**config.mk**
```make
export PLATFORM = asap7
export DESIGN_NAME = apb4_cmd_master
export DESIGN_NICKNAME = d
export VERILOG_FILES = /design/src/rtl/apb4_mst_pkg.sv /design/src/rtl/apb4_mst_wdog.sv /design/src/rtl/apb4_cmd_master.sv
export SDC_FILE = /design/constraint.sdc
export NUM_CORES = 1
export LEC_CHECK = 0
export ABC_AREA = 1
export BUFFER_PORTS_ARGS = -buffer_cell BUFx2_ASAP7_75t_R
export CAP_MARGIN = 30
export CORE_MARGIN = 1
export CORE_UTILIZATION = 50
export CORNER = WC
export DETAILED_ROUTE_END_ITERATION = 7
export PLACE_DENSITY = 0.85
export SYNTH_ARGS = -nofsm -noshare
export SYNTH_HDL_FRONTEND = slang
export SYNTH_SLANG_ARGS = --single-unit
```
**constraint.sdc**
```tcl
# times in ps, capacitances in fF
create_clock -name clk_i -period 335 [get_ports clk_i]
set_clock_uncertainty 10 [all_clocks]
set_input_delay 0 -clock clk_i [delete_from_list [all_inputs] [get_ports clk_i]]
set_output_delay 0 -clock clk_i [all_outputs]
set_load 1 [all_outputs]
```
**src/rtl/apb4_mst_pkg.sv**
```systemverilog
// Shared types and constants for the APB4 command master.
package apb4_mst_pkg;

  typedef enum logic [1:0] {
    IDLE   = 2'd0,
    SETUP  = 2'd1,
    ACCESS = 2'd2,
    RESP   = 2'd3
  } apb4_mst_state_e;

  localparam logic [2:0] APB4_MST_PROT_DEFAULT = 3'b000;

  // True while a transfer occupies the master and new commands must stall.
  function automatic logic apb4_mst_busy(input apb4_mst_state_e st);
    return st != IDLE;
  endfunction

endpackage

```
**src/rtl/apb4_mst_wdog.sv**
```systemverilog
// ACCESS-phase watchdog: counts stalled ACCESS cycles and flags the cycle
// in which the count reaches LIMIT. Only built with APB4_MST_TIMEOUT_EN.
module apb4_mst_wdog #(
  parameter int unsigned LIMIT = 256
) (
  input  logic clk_i,
  input  logic rst_i,
  input  logic clear_i,
  input  logic en_i,
  output logic expired_o
);

  localparam int CW = $clog2(LIMIT + 1);

  logic [CW-1:0] cnt_q, cnt_d;

  // Expired is asserted during the stalled cycle whose increment hits LIMIT.
  assign expired_o = en_i && (cnt_q == CW'(LIMIT - 1));

  always_comb begin
    cnt_d = cnt_q;
    if (clear_i) begin
      cnt_d = '0;
    end else if (en_i) begin
      cnt_d = cnt_q + CW'(1);
    end
  end

  always_ff @(posedge clk_i) begin
    if (rst_i) begin
      cnt_q <= '0;
    end else begin
      cnt_q <= cnt_d;
    end
  end

endmodule

```
**src/rtl/apb4_cmd_master.sv**
```systemverilog
// APB4 initiator turning single command beats into SETUP/ACCESS transfers.
// Optional ACCESS timeout is enabled by defining APB4_MST_TIMEOUT_EN.
module apb4_cmd_master
  import apb4_mst_pkg::*;
#(
  parameter int ADDR_WIDTH     = 32,
  parameter int DATA_WIDTH     = 32,
  parameter int TIMEOUT_CYCLES = 256
) (
  input  logic                    clk_i,
  input  logic                    rst_i,
  input  logic                    cmd_valid_i,
  output logic                    cmd_ready_o,
  input  logic                    cmd_write_i,
  input  logic [ADDR_WIDTH-1:0]   cmd_addr_i,
  input  logic [DATA_WIDTH-1:0]   cmd_wdata_i,
  input  logic [DATA_WIDTH/8-1:0] cmd_strb_i,
  input  logic [2:0]              cmd_prot_i,
  output logic                    rsp_valid_o,
  input  logic                    rsp_ready_i,
  output logic [DATA_WIDTH-1:0]   rsp_rdata_o,
  output logic                    rsp_err_o,
  output logic                    rsp_timeout_o,
  output logic [ADDR_WIDTH-1:0]   paddr_o,
  output logic [2:0]              pprot_o,
  output logic                    psel_o,
  output logic                    penable_o,
  output logic                    pwrite_o,
  output logic [DATA_WIDTH-1:0]   pwdata_o,
  output logic [DATA_WIDTH/8-1:0] pstrb_o,
  input  logic                    pready_i,
  input  logic [DATA_WIDTH-1:0]   prdata_i,
  input  logic                    pslverr_i
);

  localparam int SW = DATA_WIDTH / 8;

  // Both channels transfer on a cycle where valid and ready are high at the
  // clock edge; valid is never withdrawn and payload is held until then.

  apb4_mst_state_e state_q, state_d;

  logic                  cmd_ready_q, cmd_ready_d;
  logic                  psel_q, psel_d;
  logic                  penable_q, penable_d;
  logic [ADDR_WIDTH-1:0] paddr_q, paddr_d;
  logic                  pwrite_q, pwrite_d;
  logic [DATA_WIDTH-1:0] pwdata_q, pwdata_d;
  logic [SW-1:0]         pstrb_q, pstrb_d;
  logic [2:0]            pprot_q, pprot_d;
  logic                  rsp_valid_q, rsp_valid_d;
  logic [DATA_WIDTH-1:0] rsp_rdata_q, rsp_rdata_d;
  logic                  rsp_err_q, rsp_err_d;
  logic                  rsp_timeout_q, rsp_timeout_d;

  logic cmd_accept;
  logic timeout_hit;

  assign cmd_accept = cmd_valid_i && !apb4_mst_busy(state_q);

`ifdef APB4_MST_TIMEOUT_EN
  apb4_mst_wdog #(
    .LIMIT (TIMEOUT_CYCLES)
  ) u_wdog (
    .clk_i     (clk_i),
    .rst_i     (rst_i),
    .clear_i   (state_q == SETUP),
    .en_i      ((state_q == ACCESS) && !pready_i),
    .expired_o (timeout_hit)
  );

  logic unused_cfg;
  assign unused_cfg = ^cmd_addr_i[1:0];
`else
  assign timeout_hit = 1'b0;

  // Address LSBs are dropped by word alignment; the limit has no watchdog here.
  logic unused_cfg;
  assign unused_cfg = ^{cmd_addr_i[1:0], TIMEOUT_CYCLES};
`endif

  always_ff @(posedge clk_i) begin
    if (rst_i) begin
      state_q <= IDLE;
    end else begin
      state_q <= state_d;
    end
  end

  always_comb begin
    state_d = state_q;
    unique case (state_q)
      IDLE:    if (cmd_valid_i) state_d = SETUP;
      SETUP:   state_d = ACCESS;
      ACCESS:  if (pready_i || timeout_hit) state_d = RESP;
      RESP:    if (rsp_ready_i) state_d = IDLE;
      default: state_d = IDLE;
    endcase
  end

  // Output values are derived from the next state so every port is a flop.
  always_comb begin
    cmd_ready_d   = (state_d == IDLE);
    psel_d        = (state_d == SETUP) || (state_d == ACCESS);
    penable_d     = (state_d == ACCESS);
    rsp_valid_d   = (state_d == RESP);
    paddr_d       = paddr_q;
    pwrite_d      = pwrite_q;
    pwdata_d      = pwdata_q;
    pstrb_d       = pstrb_q;
    pprot_d       = pprot_q;
    rsp_rdata_d   = rsp_rdata_q;
    rsp_err_d     = rsp_err_q;
    rsp_timeout_d = rsp_timeout_q;

    if (cmd_accept) begin
      paddr_d  = {cmd_addr_i[ADDR_WIDTH-1:2], 2'b00};
      pwrite_d = cmd_write_i;
      pwdata_d = cmd_wdata_i;
      pstrb_d  = cmd_write_i ? cmd_strb_i : '0;
      pprot_d  = cmd_prot_i;
    end

    // A responder completion in the limit cycle takes priority over timeout.
    if (state_q == ACCESS) begin
      if (pready_i) begin
        rsp_rdata_d   = pwrite_q ? '0 : prdata_i;
        rsp_err_d     = pslverr_i;
        rsp_timeout_d = 1'b0;
      end else if (timeout_hit) begin
        rsp_rdata_d   = '0;
        rsp_err_d     = 1'b1;
        rsp_timeout_d = 1'b1;
      end
    end
  end

  always_ff @(posedge clk_i) begin
    if (rst_i) begin
      cmd_ready_q   <= 1'b1;
      psel_q        <= 1'b0;
      penable_q     <= 1'b0;
      paddr_q       <= '0;
      pwrite_q      <= 1'b0;
      pwdata_q      <= '0;
      pstrb_q       <= '0;
      pprot_q       <= APB4_MST_PROT_DEFAULT;
      rsp_valid_q   <= 1'b0;
      rsp_rdata_q   <= '0;
      rsp_err_q     <= 1'b0;
      rsp_timeout_q <= 1'b0;
    end else begin
      cmd_ready_q   <= cmd_ready_d;
      psel_q        <= psel_d;
      penable_q     <= penable_d;
      paddr_q       <= paddr_d;
      pwrite_q      <= pwrite_d;
      pwdata_q      <= pwdata_d;
      pstrb_q       <= pstrb_d;
      pprot_q       <= pprot_d;
      rsp_valid_q   <= rsp_valid_d;
      rsp_rdata_q   <= rsp_rdata_d;
      rsp_err_q     <= rsp_err_d;
      rsp_timeout_q <= rsp_timeout_d;
    end
  end

  assign cmd_ready_o   = cmd_ready_q;
  assign psel_o        = psel_q;
  assign penable_o     = penable_q;
  assign paddr_o       = paddr_q;
  assign pwrite_o      = pwrite_q;
  assign pwdata_o      = pwdata_q;
  assign pstrb_o       = pstrb_q;
  assign pprot_o       = pprot_q;
  assign rsp_valid_o   = rsp_valid_q;
  assign rsp_rdata_o   = rsp_rdata_q;
  assign rsp_err_o     = rsp_err_q;
  assign rsp_timeout_o = rsp_timeout_q;

endmodule
```
Yosys cells after proc, flatten, opt, wreduce, memory -nomap -nowiden
Cells that the tools add are included.
Widths: inputs -> output; s select.
- multiplexer cells: 9
- reductions and logical operators: 7
- eq/ne operators: 6
- operators by type and width (cell ; number):
    $mux 32 ; 2
    $eq 2x2->1 const B ; 4
    $pmux 2 s4 ; 1
    $mux 2 ; 3
    $eq 2x1->1 const B ; 2
    $logic_not 2->1 ; 2
    $mux 4 ; 1
    $mux 1 ; 2
    $reduce_and 2->1 ; 1
    $reduce_bool 2->1 ; 1
    $logic_and 1x1->1 ; 1
    $logic_not 1->1 ; 1
    $logic_or 1x1->1 ; 1
- output and inout port bits: 110
- register bits: 110
- bits of input ports: 110

Depth between registers and ports, before layout
- depth in word-level cells: 4
- gate-level depth with buffers: 6

Least setup slack after synthesis
No wires, ideal clock.
- path type: register -> register
- from: register state_q[1]
- to: register paddr_q[27], in the netlist paddr_o[27]
- arrival time: 271.7 ps
- data required time: 295.6 ps
- path slack: 23.9 ps
- setup time: 29.4 ps
- stages on the path, launching flop included: 7
- cell sequence: DFFHQNx1 BUFx12f NAND3x2 BUFx12f BUFx12f OAI21x1 NOR2x2
- word-level cells in the longest chain between the ends: 3
- RTL lines (what ; RTL line ; RTL):
    start, declared ; apb4_cmd_master.sv:41 ; apb4_mst_state_e state_q, state_d;
    start signal, assigned ; apb4_cmd_master.sv:86 ; state_q <= state_d;
    $reduce_bool 2->1 ; apb4_mst_pkg.sv:15 ; return st != IDLE;
    $logic_not 1->1 ; apb4_cmd_master.sv:59 ; assign cmd_accept = cmd_valid_i && !apb4_mst_busy(state_q);
    $logic_and 1x1->1 ; apb4_cmd_master.sv:59 ;
    end signal, assigned ; apb4_cmd_master.sv:156 ; paddr_q <= paddr_d;
    end, declared ; apb4_cmd_master.sv:46 ; logic [ADDR_WIDTH-1:0] paddr_q, paddr_d;
No other way between the ends.
A chain may end at the register's enable or synchronous reset.

Worst setup path after layout
- from: register state_q[1]
- to: register rsp_rdata_q[12], in the netlist rsp_rdata_o[12]
- word-level cells in the longest chain between the ends: 2
- RTL lines (what ; RTL line ; RTL):
    $eq 2x2->1 ; apb4_cmd_master.sv:125 ; if (state_q == ACCESS) begin
    $reduce_and 2->1 (no source line) ; -- ;
    end signal, assigned ; apb4_cmd_master.sv:162 ; rsp_rdata_q <= rsp_rdata_d;
    end, declared ; apb4_cmd_master.sv:52 ; logic [DATA_WIDTH-1:0] rsp_rdata_q, rsp_rdata_d;
No other way between the ends.

==> metrics.md <==
| Metric | Value |
|---|---|
| Via/cell ratio | just under 6 |
| Total CTS buffers | 9 |
| Largest net degree at the start of global routing | 38 |
| Ranking of synthesized cells by instance count | INVx1, DFFHQNx1, AND2x2, NAND2x1, OAI21x1 |
| Synth unique cells | 19 |
| Core area | about 160 sq um |
| Main synth FF type | DFFHQNx1 |
| Sequential fraction of the synthesis area | around two fifths |
| Row count | 46 |
| Fillers | roughly 580 |
| GRT busiest layer | M3 |
| Pleak | about 1.6 uW |
| Worst EP required | 395 ps |
| Remaining global-route overflow | 0 |
| DRC | 0 |
| Worst skew pair latency | 96 ps |
| Chip width | approximately 15 um |
| Post-synthesis register bit count | between 100 and 150 |
| Minimum clock period | 344 ps |
| Area grow syn2layout | 55.8% |
| Slew HR | a little over a quarter |
| Critical Path AT | approximately 400 ps |
| Max-slew violations | 0 |
| First-pass GRT wire length | roughly 3 mm |
| CTS root buffer | BUFx4 |
| Flop pwr share | 43.3% |
| Vias in the first global route | 6459 |
| Final period util | 103% |
| Dpl hpwl | ~1.2 mm |
| YS warnings | 1 |
| I/O Pins | 220 |
| Routed WL per cell | between 1.5 and 2 um |
| Failing checks | negative setup slack |
| Final Power | 817 uW |
| Pwr dens | 6490 nW/um^2 |
| Post-Place Worst Slack | -7.69 ps |
| VDD IR max | between 3 and 4 mV |
| DIE HEIGHT | 14.7 um |
| Status | finished with violations |
| # setup viols final | 1 |
| Crit-path max FO | 15 |
| WS Path Type | reg -> reg |
| Final setup margin | -8.57 ps |
| Gpl congestion | roughly 0.56 |
| Total internal power | ~560 uW |
| M2 Resource Use GR | a little over a fifth |
| Final Util | between 80% and 90% |
| Avg Inst Size Synth | between 0.1 and 0.15 sq um |
| Combinational share of power | approximately 36% |
| Proportion of layout cells with a drive suffix above 1 | 64.3% |
| Final Hold Fails | 0 |
| Post-DRT Antenna Nets | 0 |
| H-tree Lvls | 3 |
| Fmax | 2.91 GHz |
| Clock share of power | about a fifth |
| Antenna Cells | 0 |
| Tightest Hold Check Type | in -> reg |
| PortBufs | 214 |
| Worst setup SP type | flop |
| Iter 0 DRT Violations | 82 |
| Longest Clk Path Bufs | 2 |
| M3 Use GR | around 22% |
| Maxcap violations | 0 |
| Worst-path clk slew | between 40 and 50 ps |
| Post-synth top area share | 39.4% |
| Top cells by area, synth | DFFHQNx1, AND2x2, OAI21x1 |
| Vias | about 7500 |
| Cell accounting for the most synthesized area | DFFHQNx1 |
| Most common cell in the netlist | INVx1 |
| Post-synthesis cell count | ~630 |
| Final wirelength | 2.39 mm |
| Mapped Area | about 81 sq um |
| Post-DP Area | 96.1 sq um |
| GRT Total Usage | 10.7% |
| Switching Fraction | 30.9% |
| Worst setup EP type | flop |
| CTS tree | built |
| TNS Setup | -8.57 ps |
| NetSw | approximately 250 uW |
| Die ar. | ~220 sq um |
| NumNets Final | between 1000 and 1500 |
| Design area | 126 sq um |
| Clk sink count | between 100 and 150 |
| GR Layer Usage M4 | about 4.8% |
| Unrepaired setup endpoints after global routing | true |
| Initial Util | roughly 50% |
| DRT Pass-1 Iters | 4 |
| Ys async rst share | 0% |
| Measured slew at the worst slew-check pin | around 230 ps |
power groups by stage:
stage	combinational, uW	sequential, uW	clock (uW)
global route	309	355	175
detailed placement	217	366	0
CTS	248	353	167
finish	297	354	166
global placement	215	365	0
floorplan	173	364	0
cell families (layout without fill, tap and decap cells):
kind of cell	count (synthesis)	count (layout)	synth area share, %
buf+inv	156	733	13.0
other cells	1	3	0.0542
compound gates	107	107	15.5
simple gates	254	254	32.1
flops	109	109	39.4
layer usage:
layer,up-vias,wire [um]
M1,2981,-
M2,3818,715
M3,556,1280
M4,127,287
M5,2,107
M6,2,1
M7,-,1
flip-flops by register name, indices dropped and copies added, names as in the netlist:
name         cells
rsp_err_o        1
cmd_ready_o      1
paddr_o         30
rsp_valid_o      1
penable_o        1
pwrite_o         1
rsp_rdata_o     32
state_q          2
pstrb_o          4
psel_o           1
pwdata_o        32
pprot_o          3
final timing paths:
check | startpoint | to | slack (ps) | cells after the start
hold / removal | prdata_i[4] | rsp_rdata_o[4] | 3 | 6
setup reg to reg | state_q[1] | rsp_rdata_o[12] | -9 | 5
hold reg to reg | pwdata_o[11] | pwdata_o[11] | 91 | 2
setup / recovery | state_q[1] | rsp_rdata_o[12] | -9 | 5
area by class of cell:
cell class / count / area [sq um] / area share [%]
timing repair buffer: 601 / 45.9 / 36.5
multi-input combinational: 361 / 38.4 / 30.5
sequential: 109 / 31.8 / 25.3
inverter: 116 / 5.15 / 4.09
tap: 92 / 2.68 / 2.13
clock buffer: 12 / 1.40 / 1.11
clock inverter: 4 / 0.350 / 0.278
tie: 3 / 0.131 / 0.104
critical path: stages, from the launching register on:
cell and delay [ps]:
DFFHQNx1 114, BUFx3 54, NOR3x2 33, BUFx6f 48
NAND2x1 27, AOI21x1 25
per-stage QoR:
stage,instances,hold slack [ps]
floorplan,629,-0.567
global placement,916,27.5
detailed placement,916,27.9
CTS,1121,-54.4
global route,1298,-0.242
finish,1298,3.15
cell usage in the layout (no fill, tap or decap), drive strengths merged:
cell type | synthesis | layout
INV | 116 | 120
NAND2 | 77 | 77
BUF | 40 | 613
AOI21 | 39 | 39
DFFHQN | 109 | 109
OAI21 | 68 | 68
NOR3 | 2 | 2
AND2 | 103 | 103
NAND3 | 3 | 3
TIELO | 1 | 3
NOR2 | 69 | 69
repair_timing:
item	CTS	global route
endpoints found under the setup margin	66	88
pin swaps	0	4
hold buffers	189	167
setup buffers	0	9
gates resized for setup	4	25
gates cloned	0	2
endpoints found under the hold margin	109	89
Power figures use the tool's default switching activity.
